**config.mk**
```make
export PLATFORM = ihp-sg13g2
export DESIGN_NAME = id_ex_stage
export DESIGN_NICKNAME = d
export VERILOG_FILES = /design/src/rtl/id_ex_stage.sv
export SDC_FILE = /design/constraint.sdc
export NUM_CORES = 1
export LEC_CHECK = 0
export ABC_AREA = 1
export BUFFER_PORTS_ARGS = -buffer_cell sg13g2_buf_2
export CORE_MARGIN = 25
export CORE_UTILIZATION = 56
export CTS_CLUSTER_SIZE = 4
export DETAILED_ROUTE_END_ITERATION = 12
export GPL_ROUTABILITY_DRIVEN = 1
export PLACE_DENSITY_LB_ADDON = 0.15
export SYNTH_ARGS = -nofsm -noshare
export SYNTH_HDL_FRONTEND = slang
export SYNTH_SLANG_ARGS = --single-unit
```
**constraint.sdc**
```tcl
create_clock -name clk -period 2.5 [get_ports clk]
set_input_delay 0.25 -clock clk [delete_from_list [all_inputs] [get_ports clk]]
set_output_delay 0.25 -clock clk [all_outputs]
set_load 0.05 [all_outputs]
```
**src/rtl/id_ex_stage.sv**
```systemverilog
// ID/EX pipeline register with operand forwarding from EX/MEM and MEM/WB,
// plus the combinational load-use hazard request to pipeline control.
module id_ex_stage #(
  parameter int XLEN = 32
) (
  input  logic            clk,
  input  logic            rst_n,
  input  logic            stall,
  input  logic            flush,
  input  logic [XLEN-1:0] id_rs1_data,
  input  logic [XLEN-1:0] id_rs2_data,
  input  logic [XLEN-1:0] id_imm,
  input  logic [4:0]      id_rs1,
  input  logic [4:0]      id_rs2,
  input  logic [4:0]      id_rd,
  input  logic [3:0]      id_ALUop,
  input  logic            id_alu_src,
  input  logic            id_reg_write,
  input  logic            id_mem_read,
  input  logic            id_valid,
  input  logic [4:0]      exmem_rd,
  input  logic            exmem_reg_write,
  input  logic [XLEN-1:0] exmem_result,
  input  logic [4:0]      memwb_rd,
  input  logic            memwb_reg_write,
  input  logic [XLEN-1:0] memwb_result,
  output logic [XLEN-1:0] a,
  output logic [XLEN-1:0] b,
  output logic [XLEN-1:0] store_data,
  output logic [3:0]      ALUop,
  output logic [4:0]      ex_rd,
  output logic            ex_reg_write,
  output logic            ex_mem_read,
  output logic            ex_valid,
  output logic            load_use_stall
);

  // Pipeline entry held between decode and execute.
  logic [XLEN-1:0] rs1_data_p0;
  logic [XLEN-1:0] rs2_data_p0;
  logic [XLEN-1:0] imm_p0;
  logic [4:0]      rs1_p0;
  logic [4:0]      rs2_p0;
  logic [4:0]      rd_p0;
  logic [3:0]      alu_op_p0;
  logic            alu_src_p0;
  logic            reg_write_p0;
  logic            mem_read_p0;
  logic            vld_p0;

  logic [XLEN-1:0] fwd_rs1;
  logic [XLEN-1:0] fwd_rs2;

  // Picks the newest in-flight value for a source register. EX/MEM is the
  // younger producer so it wins; register 0 is never forwarded.
  function automatic logic [XLEN-1:0] fwd_sel(
    input logic [4:0]      rs,
    input logic [XLEN-1:0] reg_val,
    input logic [4:0]      ex_dst,
    input logic            ex_wr,
    input logic [XLEN-1:0] ex_val,
    input logic [4:0]      wb_dst,
    input logic            wb_wr,
    input logic [XLEN-1:0] wb_val
  );
    if (rs != 5'd0 && ex_wr && ex_dst == rs)
      return ex_val;
    else if (rs != 5'd0 && wb_wr && wb_dst == rs)
      return wb_val;
    else
      return reg_val;
  endfunction

  // ---- ID -> EX boundary: flush bubbles, stall holds, otherwise capture ----
  always_ff @(posedge clk or negedge rst_n) begin
    if (!rst_n) begin
      rs1_data_p0  <= '0;
      rs2_data_p0  <= '0;
      imm_p0       <= '0;
      rs1_p0       <= '0;
      rs2_p0       <= '0;
      rd_p0        <= '0;
      alu_op_p0    <= '0;
      alu_src_p0   <= 1'b0;
      reg_write_p0 <= 1'b0;
      mem_read_p0  <= 1'b0;
      vld_p0       <= 1'b0;
    end else if (flush) begin
      alu_op_p0    <= '0;
      reg_write_p0 <= 1'b0;
      mem_read_p0  <= 1'b0;
      vld_p0       <= 1'b0;
    end else if (!stall) begin
      rs1_data_p0  <= id_rs1_data;
      rs2_data_p0  <= id_rs2_data;
      imm_p0       <= id_imm;
      rs1_p0       <= id_rs1;
      rs2_p0       <= id_rs2;
      rd_p0        <= id_rd;
      alu_op_p0    <= id_ALUop;
      alu_src_p0   <= id_alu_src;
      reg_write_p0 <= id_valid & id_reg_write;
      mem_read_p0  <= id_valid & id_mem_read;
      vld_p0       <= id_valid;
    end
  end

  // ---- EX operand selection: forwarding re-evaluated every cycle ----
  always_comb begin
    fwd_rs1 = fwd_sel(rs1_p0, rs1_data_p0, exmem_rd, exmem_reg_write, exmem_result,
                      memwb_rd, memwb_reg_write, memwb_result);
    fwd_rs2 = fwd_sel(rs2_p0, rs2_data_p0, exmem_rd, exmem_reg_write, exmem_result,
                      memwb_rd, memwb_reg_write, memwb_result);
  end

  assign a          = fwd_rs1;
  assign b          = alu_src_p0 ? imm_p0 : fwd_rs2;
  assign store_data = fwd_rs2;

  assign ALUop        = alu_op_p0;
  assign ex_rd        = rd_p0;
  assign ex_reg_write = reg_write_p0;
  assign ex_mem_read  = mem_read_p0;
  assign ex_valid     = vld_p0;

  // A load in EX whose destination feeds the instruction now in decode
  // cannot be forwarded in time; ask control to hold decode one cycle.
  assign load_use_stall = vld_p0 && mem_read_p0 && (rd_p0 != 5'd0) &&
                          ((rd_p0 == id_rs1) || (rd_p0 == id_rs2)) && id_valid;

endmodule

```
==> flow_metrics.py, run 1 <==
metrics = {
    "status": {
        "status": "finished, violations left",
        "failed_checks": "max-fanout violations",
    },
    "yosys": {
        "ys.flop_type": "dfrbpq_1",
        "syn_area_per_cell_um2": 16.0,
        "synth.area.top_cells": "dfrbpq_1 (43%), mux2_1 (13%), nand3_1 (9.0%), nand2_1 (8.6%), nand2b_1 (4.6%)",
        "ys_types": 30,
        "yosysTopAreaCellShare": 0.432,
        "ys_ff_latch": 119,
        "postSynthCellCount": 841,
        "seq_area_frac_synth": 0.432,
        "syn-num-nets": 1040,
        "ys_warn_count": 1,
        "netlist.top_cell.by_area": "dfrbpq_1",
        "netlist_area_um2": 13500,
    },
    "power": {
        "leakagePower_nw": 494,
        "powerDensity_nw_per_um2": 413,
        "vdd_drop_max_mv": 5.91,
    },
    "layout": {
        "final_cell_mix": "buf_2 (313), nand2_1 (160), nand3_1 (134), dfrbpq_1 (119), mux2_1 (100)",
        "drive_gt1_frac": 0.332,
        "mostFrequentLayoutCell": "buf_2",
        "area_growth_pct": 31.2,
        "finalNonFillerCells": 1242,
        "n_antenna_cell": 0,
        "fin_nets": 1434,
    },
    "worst_setup_path": {
        "timing.rr.end": "alu_src_p0",
        "r2r-start": "alu_src_p0",
        "crit_chain": "xnor2_1 -> nand2_1 -> nor2_1 -> nand2_2 -> buf_1 -> nand2b_1 -> nand3_1 -> nand2_1 -> buf_2",
        "cp.arrival_ns": 2.02,
        "crit_path_max_incr_delay_ns": 0.32,
        "path_common_cell": "nand2_1",
        "r2r_setup_slack_ns": 1.71,
        "crit_type": "register to output port",
        "slowest_stage": "nor2_1",
        "crit_fanout": 8,
        "endpoint_kind": "output port",
        "crit_required_ns": 2.25,
        "rr_worst_depth": 3,
        "critPathLaunchType": "register",
    },
    "die": {
        "nWellTaps": 0,
        "core_um2": 23400,
        "ios": 308,
        "die_y_um": 205,
        "die_w_um": 205,
        "start_util": 0.577,
        "die-area_um2": 42100,
        "rows": 40,
    },
    "cts": {
        "cts_tree": "built",
        "clockRootBuffer": "buf_8",
        "cts_made_buffers": 49,
        "htreeDepth": 5,
        "cts.sinks": 119,
        "clk_path_buf_depth": 3,
        "clk_latency_ns": 0.36,
        "clk_pin_slew_ns": 0.02,
        "cts_hold_repair.buffers": 0,
    },
    "routing": {
        "ant_nets": 0,
        "viasPerCell": 5.89,
        "post-route-drc-count": 0,
        "dr.pass1.iters": 4,
        "wl_per_cell_um": 31.7,
        "vias": 7317,
        "totalWireLength_um": 39300,
        "first_iter_violations": 495,
    },
    "timing": {
        "skew_ns": 0,
        "fin_tns_setup_ns": 0,
        "finalSetupViolCount": 0,
        "rsz0062_at_grt": "false",
        "layout_min_cycle_time_ns": 2.27,
        "period_share": 0.906,
        "tightestPinTransition_ns": 0.478,
        "max_freq_mhz": 441,
        "relSlewSlack": 0.809,
        "drv_fanout": 1,
        "setup_slack_ns": 0.234,
        "hold_viol_final": 0,
        "finalMaxSlewViolations": 0,
    },
    "worst_hold_path": {
        "worstHoldEndpoint": "ALUop[0]",
        "hold_class": "primary input to register",
        "holdPathStages": 3,
        "min_from": "id_ALUop[0]",
    },
    "global_routing": {
        "grt_antenna_before_repair": 0,
        "grt_pass1_vias": 7478,
        "grt_use_total": 0.122,
        "grt_pass1_wl_um": 56400,
        "gr-total-overflow": 0,
        "grt_max_degree": 17,
    },
    "job": {
        "maxCapViolCount": 0,
    },
    "placed_design": {
        "hpwl_um": 32300,
        "place_ws_ns": 0.546,
        "place_inst": 1184,
        "port_buffers": 307,
        "place.gp.congestion": 0.612,
    },
}
layer usage:
layer,up-vias,routed length (um),track usage
Metal3,204,18400,0.201
Metal1,3700,-,-
Metal2,3413,19700,0.294
Metal4,0,1180,0.00115
Metal5,-,0,0
cell families after synthesis:
group | count (synthesis) | synth area share
AO/OA/AOI/OAI | 33 | 0.0235
buffers and inverters | 88 | 0.0757
XOR/XNOR | 13 | 0.0140
multiplexers | 100 | 0.135
flip-flops | 119 | 0.432
AND/OR/NAND/NOR | 488 | 0.320
worst max-delay path by stage:
stage,slack [ns],startpoint,endpoint
floorplan,1.08,memwb_rd[3],b[10]
global placement,0.57,memwb_rd[0],a[5]
detailed placement,0.55,memwb_rd[3],a[21]
CTS,0.17,rs1_p0[3],a[21]
global route,0.06,rs2_p0[3],b[4]
finish,0.23,rs1_p0[4],a[21]
synth_stat cells (all sizes together) (2+ instances only):
cell type / number
a21oi: 6
dfrbpq: 119
nand3b: 32
o21ai: 22
inv: 28
mux2: 100
xnor2: 10
and2: 32
nor3: 4
nor4: 2
nand2b: 69
nand2: 195
a22oi: 4
xor2: 3
nor2: 17
nand3: 134
buf: 60
where the power goes:
part,switching (mW),internal (mW),total (mW)
logic,1.08,0.610,1.69
registers,0.118,2.86,2.98
clock network,0.739,1.90,2.64
total,1.93,5.38,7.31
stage by stage:
step           utilization  hold slack, ns  area (um^2)  power [mW]
4_1_cts              0.757          0.0313        17700        7.32
3_3_place_gp         0.691           0.288        16100        4.65
3_5_place_dp         0.691           0.294        16100        4.67
2_1_floorplan            -           0.297        13500        4.12
5_1_grt              0.757          0.0252        17700        7.55
6_report             0.757          0.0549        17700        7.31
cell type report:
class | count | area, um^2
Fill cell | 1081 | 5670
Multi-Input combinational cell | 634 | 6640
Clock inverter | 9 | 49.0
Inverter | 28 | 180
Clock buffer | 49 | 1500
Timing Repair Buffer | 403 | 3490
Sequential cell | 119 | 5830
state kept, by name, summed over array words and instances (netlist names):
register      flops
rs2_p0            5
ex_reg_write      1
alu_src_p0        1
ex_mem_read       1
imm_p0           32
ex_rd             5
rs1_p0            5
rs2_data_p0      32
rs1_data_p0      32
ex_valid          1
ALUop             4
critical path: cells and delay by family, from the launching register on:
| kind | cells | cell delay, ns |
|---|---|---|
| simple gates | 6 | 0.95 |
| flops | 1 | 0.24 |
| buf+inv | 2 | 0.36 |
| xor+xnor | 1 | 0.12 |
what timing repair did:
action | 4_1_cts | 5_1_grt
resized for setup | 0 | 1
setup endpoints to repair | 0 | 1
setup buffers | 0 | 0
Note: power is estimated with default switching activity, not from simulation.
==> run 2, diff against run 1 <==
==> constraint.sdc (replaced) <==
create_clock -name clk -period 2.5 [get_ports clk]
set_input_delay 0.5 -clock clk [delete_from_list [all_inputs] [get_ports clk]]
set_output_delay 0.5 -clock clk [all_outputs]
set_load 0.05 [all_outputs]
==> flow_metrics.py, run 2 (synthesis results as in run 1) <==
metrics = {
    "routing": {
        "post-route-drc-count": 0,
        "totalWireLength_um": 38600,
        "wl_per_cell_um": 30.7,
        "first_iter_violations": 435,
        "viasPerCell": 5.78,
        "vias": 7265,
        "ant_nets": 0,
        "dr.pass1.iters": 4,
    },
    "layout": {
        "area_growth_pct": 32.5,
        "n_antenna_cell": 0,
        "largest_registers": "imm_p0 (32), rs1_data_p0 (32), rs2_data_p0 (32)",
        "n_fill_cell": 1033,
        "multi_input_area_um2": 6640,
        "fin_nets": 1450,
        "mostFrequentLayoutCell": "buf_2",
        "drive_gt1_frac": 0.335,
        "final_cell_mix": "buf_2 (317), nand2_1 (160), nand3_1 (134), dfrbpq_1 (119), mux2_1 (100)",
        "regArea_um2": 5830,
    },
    "placed_design": {
        "place.gp.congestion": 0.606,
        "port_buffers": 307,
        "place_ws_ns": 0.187,
        "hpwl_um": 31600,
    },
    "timing": {
        "tightestPinTransition_ns": 0.252,
        "setup_slack_ns": 0.173,
        "drv_fanout": 1,
        "fin_hold_ws_ns": 0.292,
        "finalSetupViolCount": 0,
        "period_share": 0.931,
        "max_freq_mhz": 430,
        "relSlewSlack": 0.899,
        "rsz0062_at_grt": "false",
        "fin_tns_setup_ns": 0,
        "hold_viol_final": 0,
        "finalMaxSlewViolations": 0,
        "layout_min_cycle_time_ns": 2.33,
        "skew_ns": 0,
    },
    "job": {
        "maxCapViolCount": 0,
    },
    "cts": {
        "htreeDepth": 5,
        "clk_pin_slew_ns": 0.02,
        "cts_tree": "built",
        "cts_made_buffers": 49,
        "clockRootBuffer": "buf_8",
        "clk_path_buf_depth": 3,
        "cts.sinks": 119,
        "clk_latency_ns": 0.36,
    },
    "global_routing": {
        "grt_antenna_before_repair": 0,
        "grt_use_total": 0.120,
        "grt_pass1_wl_um": 55900,
        "grt_max_degree": 17,
        "grt_pass1_vias": 7560,
        "gr-total-overflow": 0,
    },
    "die": {
        "die-area_um2": 42100,
        "nWellTaps": 0,
        "die_w_um": 205,
        "die_y_um": 205,
        "ios": 308,
        "rows": 40,
        "start_util": 0.577,
        "core_um2": 23400,
    },
    "power": {
        "leakagePower_nw": 496,
        "switchingPower_mw": 1.93,
        "comb_power_share": 0.231,
        "seqPwrFrac": 0.408,
        "power.clock.fraction": 0.362,
        "vdd_drop_max_mv": 5.00,
        "powerDensity_nw_per_um2": 409,
        "p_int_mw": 5.39,
        "swShare": 0.264,
    },
    "worst_setup_path": {
        "cp.arrival_ns": 1.83,
        "endpoint_kind": "output port",
        "crit_type": "register to output port",
        "crit_required_ns": 2.00,
        "critPathLaunchType": "register",
        "crit_fanout": 7,
    },
    "status": {
        "status": "finished, violations left",
        "failed_checks": "max-fanout violations",
    },
    "worst_hold_path": {
        "hold_class": "register to register",
    },
}
run 2: critical path: stages, from the launching register on:
cell,delay [ns]
dfrbpq_1,0.23
nor2_1,0.06
nand2_1,0.04
nor2_1,0.05
nor3_1,0.09
nand2_1,0.18
inv_2,0.18
buf_8,0.12
buf_1,0.14
nand2b_1,0.10
nand3_1,0.07
nand2_1,0.06
buf_2,0.15
run 2: routing by layer:
layer,part of all wire,GRT usage,wire (um)
Metal5,0.00060,0,23
Metal3,0.47,0.202,18300
Metal2,0.50,0.283,19100
Metal4,0.031,0.00272,1210
run 2: final cells by class:
| cell class | count | area share |
|---|---|---|
| clock inverter | 9 | 0.00274 |
| multi-input combinational | 634 | 0.372 |
| sequential | 119 | 0.326 |
| clock buffer | 49 | 0.0842 |
| timing repair buffer | 419 | 0.205 |
| inverter | 28 | 0.0100 |
run 2: repair_timing:
action                                  CTS  global route
hold buffers                              0             0
endpoints found under the setup margin    0            15
gates resized for setup                   0             2
setup buffers                             0             2
run 2: worst paths after layout:
path                            startpoint         endpoint  slack [ns]  depth (start not counted)
max in group asynchronous            rst_n  rs1_data_p0[14]        1.44                          4
worst max-delay path             rs2_p0[3]            b[10]        0.17                         12
worst max register to register  alu_src_p0       alu_src_p0        1.64                          3
min in group asynchronous            rst_n   rs2_data_p0[5]        0.39                          1
worst min-delay path              ALUop[3]         ALUop[3]        0.29                          2
worst min register to register    ALUop[3]         ALUop[3]        0.29                          2
run 2: through the flow:
| step | instances | utilization | cell area (um^2) | power, mW |
|---|---|---|---|---|
| finish | 1258 | 0.765 | 17900 | 7.31 |
| global route | 1258 | 0.765 | 17900 | 7.56 |
| CTS | 1256 | 0.764 | 17800 | 7.33 |
| detailed placement | 1198 | 0.697 | 16300 | 4.67 |
| global placement | 1198 | 0.697 | 16300 | 4.65 |
| floorplan | 841 | - | 13500 | 4.12 |
run 2: power groups by stage:
stage | clock [mW] | sequential, mW | combinational [mW]
after floorplan | 0 | 2.98 | 1.14
after global placement | 0 | 2.99 | 1.67
after detailed placement | 0 | 2.99 | 1.68
after CTS | 2.66 | 2.98 | 1.69
after global routing | 2.76 | 3.00 | 1.80
final | 2.65 | 2.98 | 1.69
==> run 3, diff against run 2 <==
--- a/config.mk
+++ b/config.mk
@@ -13,6 +13,7 @@
 export DETAILED_ROUTE_END_ITERATION = 12
 export GPL_ROUTABILITY_DRIVEN = 1
 export PLACE_DENSITY_LB_ADDON = 0.15
+export SETUP_SLACK_MARGIN = 0.2
 export SYNTH_ARGS = -nofsm -noshare
 export SYNTH_HDL_FRONTEND = slang
 export SYNTH_SLANG_ARGS = --single-unit
==> flow_metrics.py, run 3 (synthesis results as in run 1) <==
metrics = {
    "status": {
        "status": "finished, violations left",
        "failed_checks": "max-fanout violations",
    },
    "die": {
        "core_um2": 23400,
        "start_util": 0.577,
        "rows": 40,
        "nWellTaps": 0,
        "die_y_um": 205,
        "ios": 308,
        "die_w_um": 205,
        "die-area_um2": 42100,
    },
    "routing": {
        "post-route-drc-count": 0,
        "wl_per_cell_um": 30.5,
        "ant_nets": 0,
        "first_iter_violations": 473,
        "dr.pass1.iters": 4,
        "viasPerCell": 5.74,
        "totalWireLength_um": 38700,
        "vias": 7261,
    },
    "cts": {
        "clk_pin_slew_ns": 0.02,
        "clockRootBuffer": "buf_8",
        "clk_path_buf_depth": 3,
        "cts.sinks": 119,
        "htreeDepth": 5,
        "clk_latency_ns": 0.36,
        "cts_tree": "built",
        "cts_made_buffers": 49,
        "cts_hold_repair.buffers": 0,
    },
    "layout": {
        "n_antenna_cell": 0,
        "mostFrequentLayoutCell": "buf_2",
        "area_growth_pct": 34.4,
        "largest_registers": "imm_p0 (32), rs1_data_p0 (32), rs2_data_p0 (32)",
        "final_cell_mix": "buf_2 (328), nand2_1 (157), nand3_1 (134), dfrbpq_1 (119), mux2_1 (100)",
        "drive_gt1_frac": 0.361,
        "fin_nets": 1458,
    },
    "timing": {
        "layout_min_cycle_time_ns": 2.18,
        "tightestPinTransition_ns": 0.222,
        "rsz0062_at_grt": "false",
        "period_share": 0.870,
        "max_freq_mhz": 460,
        "drv_fanout": 1,
        "finalMaxSlewViolations": 0,
        "relSlewSlack": 0.912,
        "finalSetupViolCount": 0,
        "fin_tns_setup_ns": 0,
        "hold_viol_final": 0,
        "skew_ns": 0,
        "fin_hold_ws_ns": 0.292,
    },
    "placed_design": {
        "hpwl_um": 31600,
        "place.gp.congestion": 0.606,
        "port_buffers": 307,
    },
    "worst_setup_path": {
        "crit_type": "register to output port",
        "cp.arrival_ns": 1.68,
        "crit_chain": "inv_4 -> nand2_1 -> nand3_1 -> nor2_2 -> buf_1 -> nand2_2 -> buf_4 -> buf_2 -> nand2_2 -> nand3_1 -> nand3_1 -> nand2_1 -> buf_2",
        "rr_worst_depth": 3,
        "slowest_stage": "dfrbpq_1",
        "r2r_setup_slack_ns": 1.65,
        "endpoint_kind": "output port",
        "path_common_cell": "nand3_1",
        "critPathLaunchType": "register",
        "crit_fanout": 6,
        "crit_path_max_incr_delay_ns": 0.22,
        "crit_required_ns": 2.00,
    },
    "global_routing": {
        "gr-total-overflow": 0,
        "grt_max_degree": 17,
        "grt_pass1_wl_um": 56000,
        "grt_pass1_vias": 7564,
        "grt_antenna_before_repair": 0,
        "grt_use_total": 0.120,
    },
    "power": {
        "vdd_drop_max_mv": 5.09,
        "leakagePower_nw": 487,
        "powerDensity_nw_per_um2": 406,
    },
    "job": {
        "maxCapViolCount": 0,
    },
    "worst_hold_path": {
        "hold_class": "register to register",
        "holdPathStages": 2,
    },
}
run 3: final cells by class:
type	count	area (um^2)
repair buffers	427	3890
clock buffers	49	1500
inverters	28	187
flip-flops and latches	119	5830
clock inverters	9	49.0
multi-input cells	634	6670
fillers	1012	5240
run 3: where the power goes:
group	total [mW]	internal, mW	switching [mW]
logic	1.73	0.655	1.08
clock network	2.64	1.90	0.741
registers	2.98	2.86	0.116
run 3: path summary, 6_finish.rpt:
kind                                   endpoint       start
worst max-delay path                      b[10]   rs2_p0[2]
worst min-delay path                   ALUop[3]    ALUop[3]
worst max register to register       alu_src_p0  alu_src_p0
worst min register to register         ALUop[3]    ALUop[3]
max in group asynchronous       rs1_data_p0[14]       rst_n
min in group asynchronous        rs2_data_p0[5]       rst_n
run 3: metal layers:
metal / vias up / track usage / wire (um)
Metal1: 3747 / - / -
Metal2: 3303 / 0.284 / 19200
Metal4: 4 / 0.00272 / 1270
Metal3: 207 / 0.202 / 18200
Metal5: - / 0 / 32
run 3: timing repair:
action	4_1_cts	5_1_grt
endpoints found under the hold margin	0	0
gates resized for setup	5	51
setup buffers	3	7
endpoints found under the setup margin	54	91
pin swaps	1	5
run 3: through the flow:
stage | power [mW] | cells | cell area, um^2 | util | setup WS (ns)
after global placement | 4.65 | 1198 | 16300 | 0.697 | 0.196
after CTS | 7.33 | 1259 | 17900 | 0.766 | 0.183
after floorplan | 4.12 | 841 | 13500 | - | 0.582
after detailed placement | 4.67 | 1198 | 16300 | 0.697 | 0.187
after global routing | 7.61 | 1266 | 18100 | 0.776 | 0.184
final | 7.35 | 1266 | 18100 | 0.776 | 0.325
run 3: worst max-delay path: cells and delay by family, from the launching register on:
family	cells	cell delay, ns
flip-flops	1	0.22
buffers and inverters	5	0.51
AND/OR/NAND/NOR	8	0.59
